**src/rtl/muldiv_unit_if.sv**
```systemverilog
// Request/result bundle between the core and the multiply/divide unit.
// The core drives the master side; the unit implements the slave side.
interface muldiv_unit_if #(parameter int WIDTH = 32);
    logic             start;
    logic [1:0]       op;
    logic [WIDTH-1:0] a;
    logic [WIDTH-1:0] b;
    logic             hi_we;
    logic             lo_we;
    logic [WIDTH-1:0] wdata;
    logic             busy;
    logic             done;
    logic [WIDTH-1:0] hi;
    logic [WIDTH-1:0] lo;

    modport master (
        output start, op, a, b, hi_we, lo_we, wdata,
        input  busy, done, hi, lo
    );

    modport slave (
        input  start, op, a, b, hi_we, lo_we, wdata,
        output busy, done, hi, lo
    );
endinterface

```
**src/rtl/muldiv_unit.sv**
```systemverilog
// Iterative radix-2 multiply/divide unit owning the HI/LO pair.
// Works on operand magnitudes and applies the sign fix in a single FIX cycle.
module muldiv_unit #(
    parameter int WIDTH = 32
) (
    input  logic         clk,
    input  logic         rst,
    muldiv_unit_if.slave bus
);
    localparam int CW = $clog2(WIDTH) + 1;

    typedef enum logic [1:0] {IDLE, CALC, FIX} state_t;

    state_t           state_q, state_d;
    logic [CW-1:0]    cnt_q, cnt_d;
    logic             is_div_q, is_div_d;
    logic             neg_res_q, neg_res_d;
    logic             neg_rem_q, neg_rem_d;
    logic             div0_q, div0_d;
    logic [WIDTH-1:0] acc_hi_q, acc_hi_d;
    logic [WIDTH-1:0] acc_lo_q, acc_lo_d;
    logic [WIDTH-1:0] opnd_q, opnd_d;
    logic [WIDTH-1:0] hi_q, hi_d;
    logic [WIDTH-1:0] lo_q, lo_d;
    logic             busy_q, busy_d;
    logic             done_q, done_d;

    logic               is_signed;
    logic [WIDTH-1:0]   a_mag, b_mag;
    logic [WIDTH:0]     add_sum, mul_sum, shifted;
    logic               no_borrow;
    logic [WIDTH-1:0]   sub_res;
    logic [2*WIDTH-1:0] prod, prod_neg;
    logic [WIDTH-1:0]   quo, rem;

    always_comb begin
        is_signed = ~bus.op[0];
        a_mag     = (is_signed && bus.a[WIDTH-1]) ? -bus.a : bus.a;
        b_mag     = (is_signed && bus.b[WIDTH-1]) ? -bus.b : bus.b;

        // Multiply: acc_hi is the running upper half, acc_lo shifts the multiplier out
        add_sum   = {1'b0, acc_hi_q} + {1'b0, opnd_q};
        mul_sum   = acc_lo_q[0] ? add_sum : {1'b0, acc_hi_q};

        // Divide: acc_hi is the partial remainder, acc_lo shifts dividend out / quotient in
        shifted   = {acc_hi_q, acc_lo_q[WIDTH-1]};
        no_borrow = (shifted >= {1'b0, opnd_q});
        sub_res   = shifted[WIDTH-1:0] - opnd_q;

        prod      = {acc_hi_q, acc_lo_q};
        prod_neg  = -prod;
        quo       = div0_q ? '1 : (neg_res_q ? -acc_lo_q : acc_lo_q);
        rem       = neg_rem_q ? -acc_hi_q : acc_hi_q;

        state_d   = state_q;
        cnt_d     = cnt_q;
        is_div_d  = is_div_q;
        neg_res_d = neg_res_q;
        neg_rem_d = neg_rem_q;
        div0_d    = div0_q;
        acc_hi_d  = acc_hi_q;
        acc_lo_d  = acc_lo_q;
        opnd_d    = opnd_q;
        hi_d      = hi_q;
        lo_d      = lo_q;
        busy_d    = busy_q;
        done_d    = 1'b0;

        case (state_q)
            IDLE: begin
                if (bus.hi_we) hi_d = bus.wdata;
                if (bus.lo_we) lo_d = bus.wdata;
                if (bus.start) begin
                    is_div_d  = bus.op[1];
                    neg_res_d = is_signed & (bus.a[WIDTH-1] ^ bus.b[WIDTH-1]);
                    neg_rem_d = is_signed & bus.a[WIDTH-1];
                    div0_d    = bus.op[1] & (bus.b == '0);
                    cnt_d     = '0;
                    acc_hi_d  = '0;
                    acc_lo_d  = bus.op[1] ? a_mag : b_mag;
                    opnd_d    = bus.op[1] ? b_mag : a_mag;
                    busy_d    = 1'b1;
                    state_d   = CALC;
                end
            end
            CALC: begin
                if (is_div_q) begin
                    acc_hi_d = no_borrow ? sub_res : shifted[WIDTH-1:0];
                    acc_lo_d = {acc_lo_q[WIDTH-2:0], no_borrow};
                end else begin
                    acc_hi_d = mul_sum[WIDTH:1];
                    acc_lo_d = {mul_sum[0], acc_lo_q[WIDTH-1:1]};
                end
                cnt_d = cnt_q + CW'(1);
                if (cnt_q == CW'(WIDTH - 1)) state_d = FIX;
            end
            FIX: begin
                if (is_div_q) begin
                    hi_d = rem;
                    lo_d = quo;
                end else begin
                    {hi_d, lo_d} = neg_res_q ? prod_neg : prod;
                end
                busy_d  = 1'b0;
                done_d  = 1'b1;
                state_d = IDLE;
            end
            default: begin
                busy_d  = 1'b0;
                state_d = IDLE;
            end
        endcase
    end

    always_ff @(posedge clk) begin
        if (rst) begin
            state_q   <= IDLE;
            cnt_q     <= '0;
            is_div_q  <= 1'b0;
            neg_res_q <= 1'b0;
            neg_rem_q <= 1'b0;
            div0_q    <= 1'b0;
            acc_hi_q  <= '0;
            acc_lo_q  <= '0;
            opnd_q    <= '0;
            hi_q      <= '0;
            lo_q      <= '0;
            busy_q    <= 1'b0;
            done_q    <= 1'b0;
        end else begin
            state_q   <= state_d;
            cnt_q     <= cnt_d;
            is_div_q  <= is_div_d;
            neg_res_q <= neg_res_d;
            neg_rem_q <= neg_rem_d;
            div0_q    <= div0_d;
            acc_hi_q  <= acc_hi_d;
            acc_lo_q  <= acc_lo_d;
            opnd_q    <= opnd_d;
            hi_q      <= hi_d;
            lo_q      <= lo_d;
            busy_q    <= busy_d;
            done_q    <= done_d;
        end
    end

    assign bus.busy = busy_q;
    assign bus.done = done_q;
    assign bus.hi   = hi_q;
    assign bus.lo   = lo_q;
endmodule

```
**src/flat_wrapper.sv**
```systemverilog
// flat-port wrapper written by rule: the top's interface ports become plain ports
module muldiv_unit_flat 
#(
    parameter int WIDTH = 32
)
  (clk, rst, bus_start, bus_op, bus_a, bus_b, bus_hi_we, bus_lo_we, bus_wdata, bus_busy, bus_done, bus_hi, bus_lo);
  muldiv_unit_if #(.WIDTH(WIDTH)) bus_i ();
  input  logic clk;
  input  logic rst;
  input wire logic [$bits(bus_i.start)-1:0] bus_start;
  input wire logic [$bits(bus_i.op)-1:0] bus_op;
  input wire logic [$bits(bus_i.a)-1:0] bus_a;
  input wire logic [$bits(bus_i.b)-1:0] bus_b;
  input wire logic [$bits(bus_i.hi_we)-1:0] bus_hi_we;
  input wire logic [$bits(bus_i.lo_we)-1:0] bus_lo_we;
  input wire logic [$bits(bus_i.wdata)-1:0] bus_wdata;
  output wire logic [$bits(bus_i.busy)-1:0] bus_busy;
  output wire logic [$bits(bus_i.done)-1:0] bus_done;
  output wire logic [$bits(bus_i.hi)-1:0] bus_hi;
  output wire logic [$bits(bus_i.lo)-1:0] bus_lo;
  assign bus_i.start = bus_start;
  assign bus_i.op = bus_op;
  assign bus_i.a = bus_a;
  assign bus_i.b = bus_b;
  assign bus_i.hi_we = bus_hi_we;
  assign bus_i.lo_we = bus_lo_we;
  assign bus_i.wdata = bus_wdata;
  assign bus_busy = bus_i.busy;
  assign bus_done = bus_i.done;
  assign bus_hi = bus_i.hi;
  assign bus_lo = bus_i.lo;
  muldiv_unit #(.WIDTH(WIDTH)) u_core (.clk(clk), .rst(rst), .bus(bus_i));
endmodule
```
**config.mk**
```make
export PLATFORM = asap7
export DESIGN_NAME = muldiv_unit_flat
export DESIGN_NICKNAME = d
export VERILOG_FILES = /design/src/rtl/muldiv_unit_if.sv /design/src/rtl/muldiv_unit.sv /design/src/flat_wrapper.sv
export SDC_FILE = /design/constraint.sdc
export NUM_CORES = 1
export LEC_CHECK = 0
export BUFFER_PORTS_ARGS = -buffer_cell BUFx2_ASAP7_75t_R
export CAP_MARGIN = 20
export CORE_ASPECT_RATIO = 0.8
export CORE_MARGIN = 1.2
export CORE_UTILIZATION = 46
export CORNER = BC
export DETAILED_ROUTE_END_ITERATION = 8
export MAX_ROUTING_LAYER = M5
export PLACE_DENSITY = 0.66
export RECOVER_POWER = 100
export SETUP_SLACK_MARGIN = 20.0
export SYNTH_ARGS = -nofsm -noshare
export SYNTH_HDL_FRONTEND = slang
export SYNTH_SLANG_ARGS = --single-unit
export TNS_END_PERCENT = 20
```
**constraint.sdc**
```tcl
# times in ps, capacitances in fF
create_clock -name clk -period 560 [get_ports clk]
set_input_delay 112 -clock clk [delete_from_list [all_inputs] [get_ports clk]]
set_output_delay 112 -clock clk [all_outputs]
set_load 1 [all_outputs]
```
==> impl_metrics.py, run 1 <==
metrics = {
    "run_status": {
        "status": "complete, but fails checks",
        "violations": "capacitance limit, slew limit",
    },
    "placement": {
        "post-dp-hpwl_um": 6170,
        "io_buffers": 168,
        "globalplace.congestion": 0.722,
    },
    "worst_hold_path": {
        "holdCritStartpoint": "u_core.bus.lo[29]$_SDFFE_PP0P_",
        "min_to": "u_core.bus.lo[29]$_SDFFE_PP0P_",
        "min_path_type": "flip-flop to flip-flop",
        "holdPathStages": 2,
    },
    "clocking": {
        "clk_pin_slew_ps": 13,
        "cts_sinks": 174,
        "ctsResizeCount": 0,
        "cts_tree": "done",
        "hold_buffers": 0,
        "cts.path.max_buffers": 2,
        "cts_root_buffer": "BUFx8",
        "clk-insertion-delay-late_ps": 72,
        "htree_levels": 4,
        "cts_buffers": 17,
        "cts_post_setup_buffers_inserted": 0,
    },
    "die": {
        "io_pins": 169,
        "initial_core_util_pct": 46.9,
        "fp.dieH_um": 24.1,
        "core_area_um2": 577,
        "rows": 79,
        "dieArea_um2": 711,
        "die_x_um": 29.5,
    },
    "sta": {
        "max_slew_margin_pct": -21.4,
        "fin_tns_setup_ps": 0,
        "fmax_ghz": 2.31,
        "tightest_slew_ps": 389,
        "period_share_pct": 77.2,
        "hold_viol": 0,
        "clock_skew_ps": 15.7,
        "min_period_ps": 432,
        "rsz0062_at_grt": "false",
        "setup_viol": 0,
        "maxSlewViolCount": 61,
    },
    "detailed_routing": {
        "wl_per_cell_um": 3.09,
        "viasPerCell": 8.83,
        "drc": 0,
        "ant_nets": 0,
        "route.vias.total": 22500,
        "routed_wl_um": 7860,
        "drtPass1Iterations": 7,
        "drt_iter0_drc": 672,
    },
    "power": {
        "cellLeakagePower_nw": 201,
        "switching_share_pct": 35.1,
        "pwr-share-comb_pct": 40.5,
        "p_clk_share_pct": 30.3,
        "p_per_area_mw_per_mm2": 7260,
        "ir_drop_mv": 5.90,
        "p_total_w": 0.00207,
        "internal-power_w": 0.00134,
        "p_sw_w": 0.000728,
        "seqPwrFrac_pct": 29.2,
    },
    "finish": {
        "drive_above_1_share_pct": 41.5,
        "final_cell_mix": "208 x INVx1, 206 x AO21x1, 203 x XNOR2x2",
        "syn2layout_area_growth_pct": 5.57,
        "final_common_cell": "INVx1",
        "antenna_cells": 0,
        "num-nets-final": 2440,
        "n_fill_cell": 2969,
    },
    "yosys": {
        "syn_area_um2": 271,
        "ys_ff_latch": 174,
        "ys.flop_type": "DFFHQNx1",
        "syn_inst": 2316,
        "ys_seq_area_share_pct": 18.8,
        "avgSynthCellArea_um2": 0.117,
        "yosysWarnings": 1,
        "yosysUniqueCellTypes": 47,
        "synth_nets": 2421,
        "synthArstFlopShare_pct": 0,
    },
    "grt": {
        "grt_use_total_pct": 16.5,
        "grt_pass1_wl_um": 11300,
        "grt_max_degree": 68,
        "grt_pass1_vias": 19000,
        "grt-ovfl-total": 0,
    },
    "worst_setup_path": {
        "r2r_slack_ps": 128,
        "critical_path_required_ps": 612,
        "cp_max_fo": 22,
        "criticalPathCategory": "flip-flop to flip-flop",
        "worstPathArrival_ps": 484,
        "r2r_cells": 11,
        "crit_path_cell_trace": "BUFx2, XNOR2x2, AND4x1, AND3x1, AND4x1, AO221x1, OR3x1, AO32x1, AND3x1, XNOR2x1, AO222x2",
        "crit_path_end_kind": "flip-flop",
        "critPathMaxStageDelay_ps": 74,
        "reg2reg_from": "u_core.acc_hi_q[13]$_SDFFE_PP0P_",
        "worst_path_max_delay_cell": "AO32x1",
        "cp-startpoint": "u_core.acc_hi_q[13]$_SDFFE_PP0P_",
        "startpoint_type": "flip-flop",
        "timing.rr.end": "u_core.acc_hi_q[10]$_SDFFE_PP0P_",
    },
    "run": {
        "cap_viol_max_count": 1,
    },
}
## critical path, delay by kind of cell, from the launching register on
kind	cells	cell delay, ps
AND/OR/NAND/NOR	5	136
AO/OA/AOI/OAI	3	123
flip-flops	1	55
XOR/XNOR	2	47
buffers and inverters	1	34
## flip-flops by register name (all words and copies together), names as in the netlist
signal,flops
u_core.bus.hi,32
u_core.state_q,2
u_core.neg_res_q,1
u_core.is_div_q,1
u_core.bus.busy,1
u_core.neg_rem_q,1
u_core.bus.lo,32
u_core.acc_lo_q,32
u_core.acc_hi_q,32
u_core.div0_q,1
u_core.cnt_q,6
u_core.opnd_q,32
u_core.bus.done,1
## logic make-up after synthesis
kind of cell             count (synthesis)  synth area share (%)
AO/OA/AOI/OAI                          694                  29.9
flip-flops                             174                  18.8
buffers and inverters                  395                  8.41
adder cells (fa/ha/maj)                 41                  2.04
XOR/XNOR                               269                  16.0
AND/OR/NAND/NOR                        743                  24.9
## power by group through the flow
stage,Combinational [W],Sequential (W),Clock [W]
after CTS,0.000827,0.000603,0.000627
after global placement,0.000820,0.000616,0
after floorplan,0.000754,0.000566,0
after global routing,0.000865,0.000607,0.000643
final,0.000839,0.000605,0.000629
after detailed placement,0.000824,0.000617,0
## routing by layer
| metal | vias up | GRT usage [%] | routed length [um] |
|---|---|---|---|
| M2 | 12300 | 33.5 | 3210 |
| M1 | 8221 | - | - |
| M7 | - | - | 0 |
| M4 | 138 | 4.96 | 1170 |
| M6 | 0 | - | 0 |
| M5 | 0 | 1.53 | 114 |
| M3 | 1861 | 22.3 | 3360 |
## worst max-delay path by stage
| stage | slack (ps) | endpoint |
|---|---|---|
| final | 128 | u_core.acc_hi_q[10]$_SDFFE_PP0P_ |
| after global routing | 128 | u_core.acc_hi_q[1]$_SDFFE_PP0P_ |
| after CTS | 147 | u_core.acc_hi_q[1]$_SDFFE_PP0P_ |
| after detailed placement | 118 | u_core.acc_lo_q[28]$_SDFFE_PP0P_ |
| after global placement | 120 | u_core.acc_lo_q[28]$_SDFFE_PP0P_ |
| after floorplan | 152 | u_core.acc_lo_q[28]$_SDFFE_PP0P_ |
## synthesized netlist by cell type (3+ instances only)
library cell	count	share of area, %
AND2x2	144	4.7
AND3x1	126	4.1
AND4x1	54	2.0
AND5x1	13	0.56
AO21x1	206	6.7
AO221x1	88	4.7
AO222x2	19	1.2
AO22x1	17	0.82
AO31x2	4	0.34
AO32x1	34	1.5
AOI211x1	23	1.5
AOI21x1	35	1.5
AOI221x1	3	0.23
AOI22x1	4	0.22
BUFx2	181	4.9
BUFx3	4	0.13
DFFHQNx1	174	19
INVx1	208	3.4
MAJx2	39	1.9
NAND2x1	134	4.3
NAND3x1	4	0.24
NOR2x1	91	2.9
OA211x2	89	3.8
OA21x2	114	4.3
OA222x2	5	0.32
OA22x2	4	0.22
OA31x2	4	0.32
OAI21x1	37	1.6
OAI22x1	3	0.16
OR2x2	66	2.1
OR3x1	73	2.4
OR3x4	3	0.15
OR4x1	19	0.72
OR5x1	9	0.39
XNOR2x1	13	0.84
XNOR2x2	203	12
XOR2x2	53	3.1
## through the flow
step           utilization, %  setup WS [ps]  hold slack [ps]  instance area (um2)  instances
3_3_place_gp             47.9            120             50.0                  277       2514
2_1_floorplan               -            152             46.8                  271       2316
5_1_grt                  49.5            128             51.7                  286       2546
3_5_place_dp             47.9            118             49.5                  277       2514
6_report                 49.5            128             50.6                  286       2546
4_1_cts                  49.5            147             50.0                  286       2546
## layout make-up
cell class | count | area (um2) | area share, %
multi-input combinational | 1747 | 197 | 69.0
timing repair buffer | 185 | 13.6 | 4.77
clock buffer | 20 | 6.62 | 2.32
sequential | 174 | 50.7 | 17.8
inverter | 210 | 9.21 | 3.23
tap | 198 | 5.77 | 2.02
clock inverter | 12 | 2.62 | 0.919
Note: power is estimated with default switching activity, not from simulation.
==> run 2: changes to the inputs <==
Settings changed: PLACE_DENSITY 0.66 to 0.68.
Clock period 560 ps to 360 ps, I/O delays scaled along.
==> run 2 against run 1 <==
  * The run now ends clean
  * Design area up 3.5%
  * Non-clock buffer count up 121
  * Utilization grew 1.7 points
  * Power rose by 53%
  * Register-to-register slack worse by 110 ps
  * Routed wire length up 3.9%
  * Worst setup slack lost 110 ps
  * Worst hold slack worse by 22 ps
  * Critical path depth unchanged
  * Combinational power is 68% higher
  * Clock-buffer cell count is 1 lower
  * Via count up 3.7%
==> impl_metrics.py, run 2 (synthesis gave the netlist of run 1 again) <==
metrics = {
    "sta": {
        "hold_viol": 0,
        "clock_skew_ps": 8.09,
        "setup_viol": 0,
        "min_period_ps": 346,
        "tightest_slew_ps": 194,
        "period_share_pct": 96.1,
        "max_slew_margin_pct": 39.4,
        "rsz0062_at_grt": "true",
        "fmax_ghz": 2.89,
        "fin_tns_setup_ps": 0,
        "maxSlewViolCount": 0,
        "setup_ws_ps": 14.1,
        "holdWs_ps": 28.3,
    },
    "grt": {
        "grt_pass1_wl_um": 11700,
        "grt_pass1_vias": 19700,
        "grt-ovfl-total": 0,
        "grt_max_degree": 85,
        "grt_use_total_pct": 17.1,
    },
    "placement": {
        "preCtsSetupSlack_ps": -17.0,
        "io_buffers": 168,
        "post-dp-hpwl_um": 6520,
        "dp.cells": 2632,
        "globalplace.congestion": 0.742,
    },
    "clocking": {
        "cts_sinks": 174,
        "htree_levels": 4,
        "cts_root_buffer": "BUFx8",
        "clk_pin_slew_ps": 15,
        "cts_tree": "done",
        "hold_buffers": 0,
        "cts.path.max_buffers": 2,
        "cts_buffers": 17,
        "clk-insertion-delay-late_ps": 65,
    },
    "power": {
        "p_sw_w": 0.00114,
        "seqPwrFrac_pct": 27.9,
        "ir_drop_mv": 6.56,
        "p_clk_share_pct": 27.7,
        "switching_share_pct": 36.0,
        "cellLeakagePower_nw": 214,
        "pwr-share-comb_pct": 44.4,
        "p_per_area_mw_per_mm2": 10700,
        "internal-power_w": 0.00203,
    },
    "die": {
        "dieArea_um2": 711,
        "fp.dieH_um": 24.1,
        "initial_core_util_pct": 46.9,
        "rows": 79,
        "die_x_um": 29.5,
        "io_pins": 169,
        "core_area_um2": 577,
    },
    "worst_setup_path": {
        "r2r_cells": 11,
        "crit_path_end_kind": "flip-flop",
        "timing.rr.end": "u_core.acc_hi_q[8]$_SDFFE_PP0P_",
        "cp_max_fo": 9,
        "critical_path_required_ps": 415,
        "cp-startpoint": "u_core.acc_hi_q[18]$_SDFFE_PP0P_",
        "r2r_slack_ps": 14,
        "startpoint_type": "flip-flop",
        "worstPathArrival_ps": 400,
        "criticalPathCategory": "flip-flop to flip-flop",
        "reg2reg_from": "u_core.acc_hi_q[18]$_SDFFE_PP0P_",
    },
    "detailed_routing": {
        "drt_iter0_drc": 682,
        "ant_nets": 0,
        "dr_wl_m3_um": 3570,
        "wl_per_cell_um": 3.06,
        "drtPass1Iterations": 4,
        "m2_length_um": 3080,
        "route.vias.total": 23300,
        "viasPerCell": 8.74,
        "drc": 0,
        "routed_wl_um": 8160,
        "route.m4.wl_um": 1380,
    },
    "finish": {
        "antenna_cells": 0,
        "final_cell_mix": "208 x INVx1, 206 x AO21x1, 203 x XNOR2x2",
        "fin_util_pct": 51.2,
        "finalNonFillerCells": 2667,
        "n_fill_cell": 3067,
        "drive_above_1_share_pct": 44.6,
        "num-nets-final": 2561,
        "final_common_cell": "INVx1",
        "syn2layout_area_growth_pct": 9.24,
    },
    "run_status": {
        "status": "finished, final reports clean",
    },
    "worst_hold_path": {
        "min_path_type": "input pin to flip-flop",
        "holdPathStages": 2,
        "min_to": "u_core.bus.hi[5]$_SDFFE_PP0P_",
        "holdCritStartpoint": "rst",
    },
    "run": {
        "cap_viol_max_count": 0,
    },
}
## run 2: cell count changes in the layout (fill, tap and decap cells not counted), sizes merged
cell,previous run,this run
BUF,205,325
CKINVDC,5,4
INV,217,219
## run 2: how the worst max path moves through the flow
stage | to | slack, ps
after global routing | u_core.acc_hi_q[20]$_SDFFE_PP0P_ | 11
after CTS | u_core.acc_hi_q[28]$_SDFFE_PP0P_ | 21
after global placement | u_core.acc_lo_q[19]$_SDFFE_PP0P_ | -14
after floorplan | u_core.acc_lo_q[19]$_SDFFE_PP0P_ | 6
final | u_core.acc_hi_q[8]$_SDFFE_PP0P_ | 14
after detailed placement | u_core.acc_lo_q[28]$_SDFFE_PP0P_ | -17
## run 2: timing repair
action	CTS	global route
endpoints found under the hold margin	0	0
setup buffers	0	3
resized for setup	1	5
setup endpoints to repair	8	16
## run 2: power groups by stage
stage	clock, W	combinational [W]	sequential, W
after global placement	0	0.00138	0.000903
after floorplan	0	0.00117	0.000880
after CTS	0.000876	0.00139	0.000882
after detailed placement	0	0.00139	0.000904
after global routing	0.000900	0.00145	0.000885
final	0.000878	0.00141	0.000882
## run 2: area by class of cell
class	instances	area (um2)	share of cell area (%)
Clock buffer	19	5.61	1.90
Clock inverter	13	2.45	0.829
Inverter	210	9.21	3.12
Multi-Input combinational cell	1747	197	66.7
Sequential cell	174	50.8	17.2
Tap cell	198	5.77	1.95
Timing Repair Buffer	306	24.6	8.33
## run 2: layer usage
metal | up-vias | track usage, % | part of all wire (%)
M1 | 8461 | - | -
M2 | 12800 | 32.6 | 38
M3 | 1915 | 24.1 | 44
M4 | 164 | 6.36 | 17
M5 | 0 | 1.37 | 1.6
M6 | 0 | - | 0
M7 | - | - | 0
## run 2: per-stage QoR
stage	area, um2	total power, W
2_1_floorplan	271	0.00205
3_3_place_gp	287	0.00228
3_5_place_dp	287	0.00229
4_1_cts	296	0.00315
5_1_grt	296	0.00323
6_report	296	0.00317
## run 2: critical path, cell delays in order (launching register included)
cell	delay [ps]
DFFHQNx1	51
XNOR2x2	31
AND4x1	28
AND3x1	27
AND4x1	23
AO221x1	22
OR2x2	20
AO32x2	35
BUFx2	29
AND3x1	25
XNOR2x1	16
AO222x2	20
==> run 3: changes to the inputs <==
==> constraint.sdc (replaced) <==
# times in ps, capacitances in fF
create_clock -name clk -period 360 [get_ports clk]
set_input_delay 0 -clock clk [delete_from_list [all_inputs] [get_ports clk]]
set_output_delay 0 -clock clk [all_outputs]
set_load 1 [all_outputs]
==> run 3 against run 2 <==
  * The run now ends with hold timing unresolved
  * Global-route usage grew 0.50 points
  * Cell count up 8.8%
  * Combinational power up 6%
  * Routed wire length rose by 3.5%
  * Die area stayed put
  * Design area up 5.8%
  * Power rose by 4.3%
  * Sequential cell count is the same
==> impl_metrics.py, run 3 (synthesis gave the netlist of run 1 again) <==
metrics = {
    "run_status": {
        "status": "complete, but fails checks",
        "violations": "hold timing",
    },
    "die": {
        "initial_core_util_pct": 46.9,
        "dieArea_um2": 711,
        "core_area_um2": 577,
        "fp.dieH_um": 24.1,
        "die_x_um": 29.5,
        "io_pins": 169,
        "rows": 79,
    },
    "detailed_routing": {
        "drt_iter0_drc": 700,
        "route.m4.wl_um": 1400,
        "drc": 0,
        "m2_length_um": 3120,
        "wl_per_cell_um": 2.91,
        "viasPerCell": 8.38,
        "routed_wl_um": 8450,
        "ant_nets": 0,
        "route.vias.total": 24300,
        "dr_wl_m3_um": 3750,
        "drtPass1Iterations": 4,
    },
    "power": {
        "p_per_area_mw_per_mm2": 10600,
        "p_total_w": 0.00330,
        "ir_drop_mv": 8.26,
        "cellLeakagePower_nw": 225,
    },
    "sta": {
        "period_share_pct": 95.9,
        "rsz0062_at_grt": "true",
        "clock_skew_ps": 18.1,
        "min_period_ps": 345,
        "setup_viol": 0,
        "hold_viol": 1,
        "fmax_ghz": 2.90,
        "max_slew_margin_pct": 40.1,
        "holdWs_ps": -0.256,
        "tightest_slew_ps": 192,
        "setup_ws_ps": 14.7,
        "maxSlewViolCount": 0,
        "fin_tns_setup_ps": 0,
    },
    "worst_setup_path": {
        "timing.rr.end": "u_core.acc_hi_q[12]$_SDFFE_PP0P_",
        "crit_path_end_kind": "flip-flop",
        "startpoint_type": "flip-flop",
        "r2r_cells": 12,
        "critPathMaxStageDelay_ps": 41,
        "worst_path_max_delay_cell": "DFFHQNx1",
        "reg2reg_from": "u_core.acc_hi_q[9]$_SDFFE_PP0P_",
        "cp_max_fo": 12,
        "worstPathArrival_ps": 400,
        "cp_top_family": "compound AO/OA/AOI/OAI gates",
        "criticalPathCategory": "flip-flop to flip-flop",
        "crit_path_cell_trace": "BUFx2, INVx1, NAND2x1, AO32x1, AOI21x1, AO21x1, AO221x1, AO32x1, BUFx2, AND3x1, XNOR2x1, AO222x2",
        "critical_path_required_ps": 415,
        "r2r_slack_ps": 15,
        "path_buf_inv": 3,
    },
    "finish": {
        "final_common_cell": "BUFx2",
        "num-nets-final": 2795,
        "antenna_cells": 0,
        "final_cell_mix": "433 x BUFx2, 208 x INVx1, 206 x AO21x1",
        "syn2layout_area_growth_pct": 15.6,
        "seq_area_um2": 50.7,
        "multi_input_area_um2": 197,
        "n_fill_cell": 2973,
        "drive_above_1_share_pct": 49.2,
        "finalNonFillerCells": 2901,
    },
    "clocking": {
        "clk-insertion-delay-late_ps": 71,
        "cts_buffers": 17,
        "cts.path.max_buffers": 2,
        "cts_sinks": 174,
        "cts_tree": "done",
        "cts_root_buffer": "BUFx8",
        "htree_levels": 4,
        "clk_pin_slew_ps": 13,
    },
    "grt": {
        "grt_use_total_pct": 17.6,
        "grt-ovfl-total": 0,
        "grt_max_degree": 68,
        "grt_pass1_vias": 20600,
        "grt_pass1_wl_um": 12100,
    },
    "worst_hold_path": {
        "min_path_type": "input pin to flip-flop",
        "holdPathStages": 7,
        "holdCritStartpoint": "bus_wdata[25]",
        "min_to": "u_core.bus.lo[25]$_SDFFE_PP0P_",
    },
    "run": {
        "cap_viol_max_count": 0,
    },
    "placement": {
        "io_buffers": 168,
        "post-dp-hpwl_um": 6490,
        "globalplace.congestion": 0.749,
        "preCtsSetupSlack_ps": 9.74,
        "dp.cells": 2611,
    },
}
run 3: worst reg2reg max path, stage by stage, from the launching register on:
cell      delay, ps
DFFHQNx1         41
BUFx2            36
INVx1            28
NAND2x1          18
AO32x1           25
AOI21x1          13
AO21x1           21
AO221x1          26
AO32x1           39
BUFx2            28
AND3x1           18
XNOR2x1          15
AO222x2          30
run 3: layout make-up:
| cell class | count | area share, % |
|---|---|---|
| clock inverter | 11 | 0.597 |
| timing repair buffer | 539 | 13.3 |
| inverter | 210 | 2.95 |
| sequential | 174 | 16.2 |
| multi-input combinational | 1748 | 63.0 |
| clock buffer | 21 | 2.09 |
| tap | 198 | 1.85 |
run 3: worst max path at each step:
stage                                     start                                to  slack [ps]  depth (start not counted)
3_5_place_dp   u_core.acc_hi_q[18]$_SDFFE_PP0P_  u_core.acc_hi_q[13]$_SDFFE_PP0P_          10                         11
6_report        u_core.acc_hi_q[9]$_SDFFE_PP0P_  u_core.acc_hi_q[12]$_SDFFE_PP0P_          15                         12
4_1_cts           u_core.opnd_q[0]$_SDFFE_PP0P_  u_core.acc_hi_q[20]$_SDFFE_PP0P_          22                         12
5_1_grt         u_core.acc_hi_q[9]$_SDFFE_PP0P_  u_core.acc_hi_q[12]$_SDFFE_PP0P_          10                         12
2_1_floorplan   u_core.acc_hi_q[0]$_SDFFE_PP0P_  u_core.acc_hi_q[23]$_SDFFE_PP0P_          23                         13
3_3_place_gp   u_core.acc_hi_q[18]$_SDFFE_PP0P_  u_core.acc_hi_q[13]$_SDFFE_PP0P_          15                         11
run 3: what timing repair did:
action | 4_1_cts | 5_1_grt
endpoints found under the setup margin | 14 | 14
setup buffers | 0 | 6
resized for setup | 1 | 0
gates cloned | 0 | 1
hold buffers | 241 | 10
pin swaps | 0 | 1
hold endpoints to repair | 124 | 10
run 3: routing by layer:
| metal | up-vias | part of all wire (%) | track usage [%] |
|---|---|---|---|
| M2 | 13100 | 37 | 33.5 |
| M1 | 8932 | - | - |
| M7 | - | 0 | - |
| M6 | 0 | 0 | - |
| M4 | 174 | 17 | 5.71 |
| M3 | 2106 | 44 | 25.0 |
| M5 | 0 | 2.1 | 1.98 |
run 3: power by group:
part	leakage (nW)	total [W]	switching, W	internal [W]
clock network	7.66	0.000931	0.000377	0.000554
registers	28.2	0.000882	0.0000675	0.000814
logic	189	0.00149	0.000705	0.000782
total	225	0.00330	0.00115	0.00215
run 3: metrics by stage:
stage	hold WS, ps	instance area (um2)	util, %
floorplan	18.2	271	-
global placement	37.9	286	49.5
detailed placement	38.6	286	49.5
CTS	0.133	312	54.0
global route	0.225	313	54.2
finish	-0.256	313	54.2
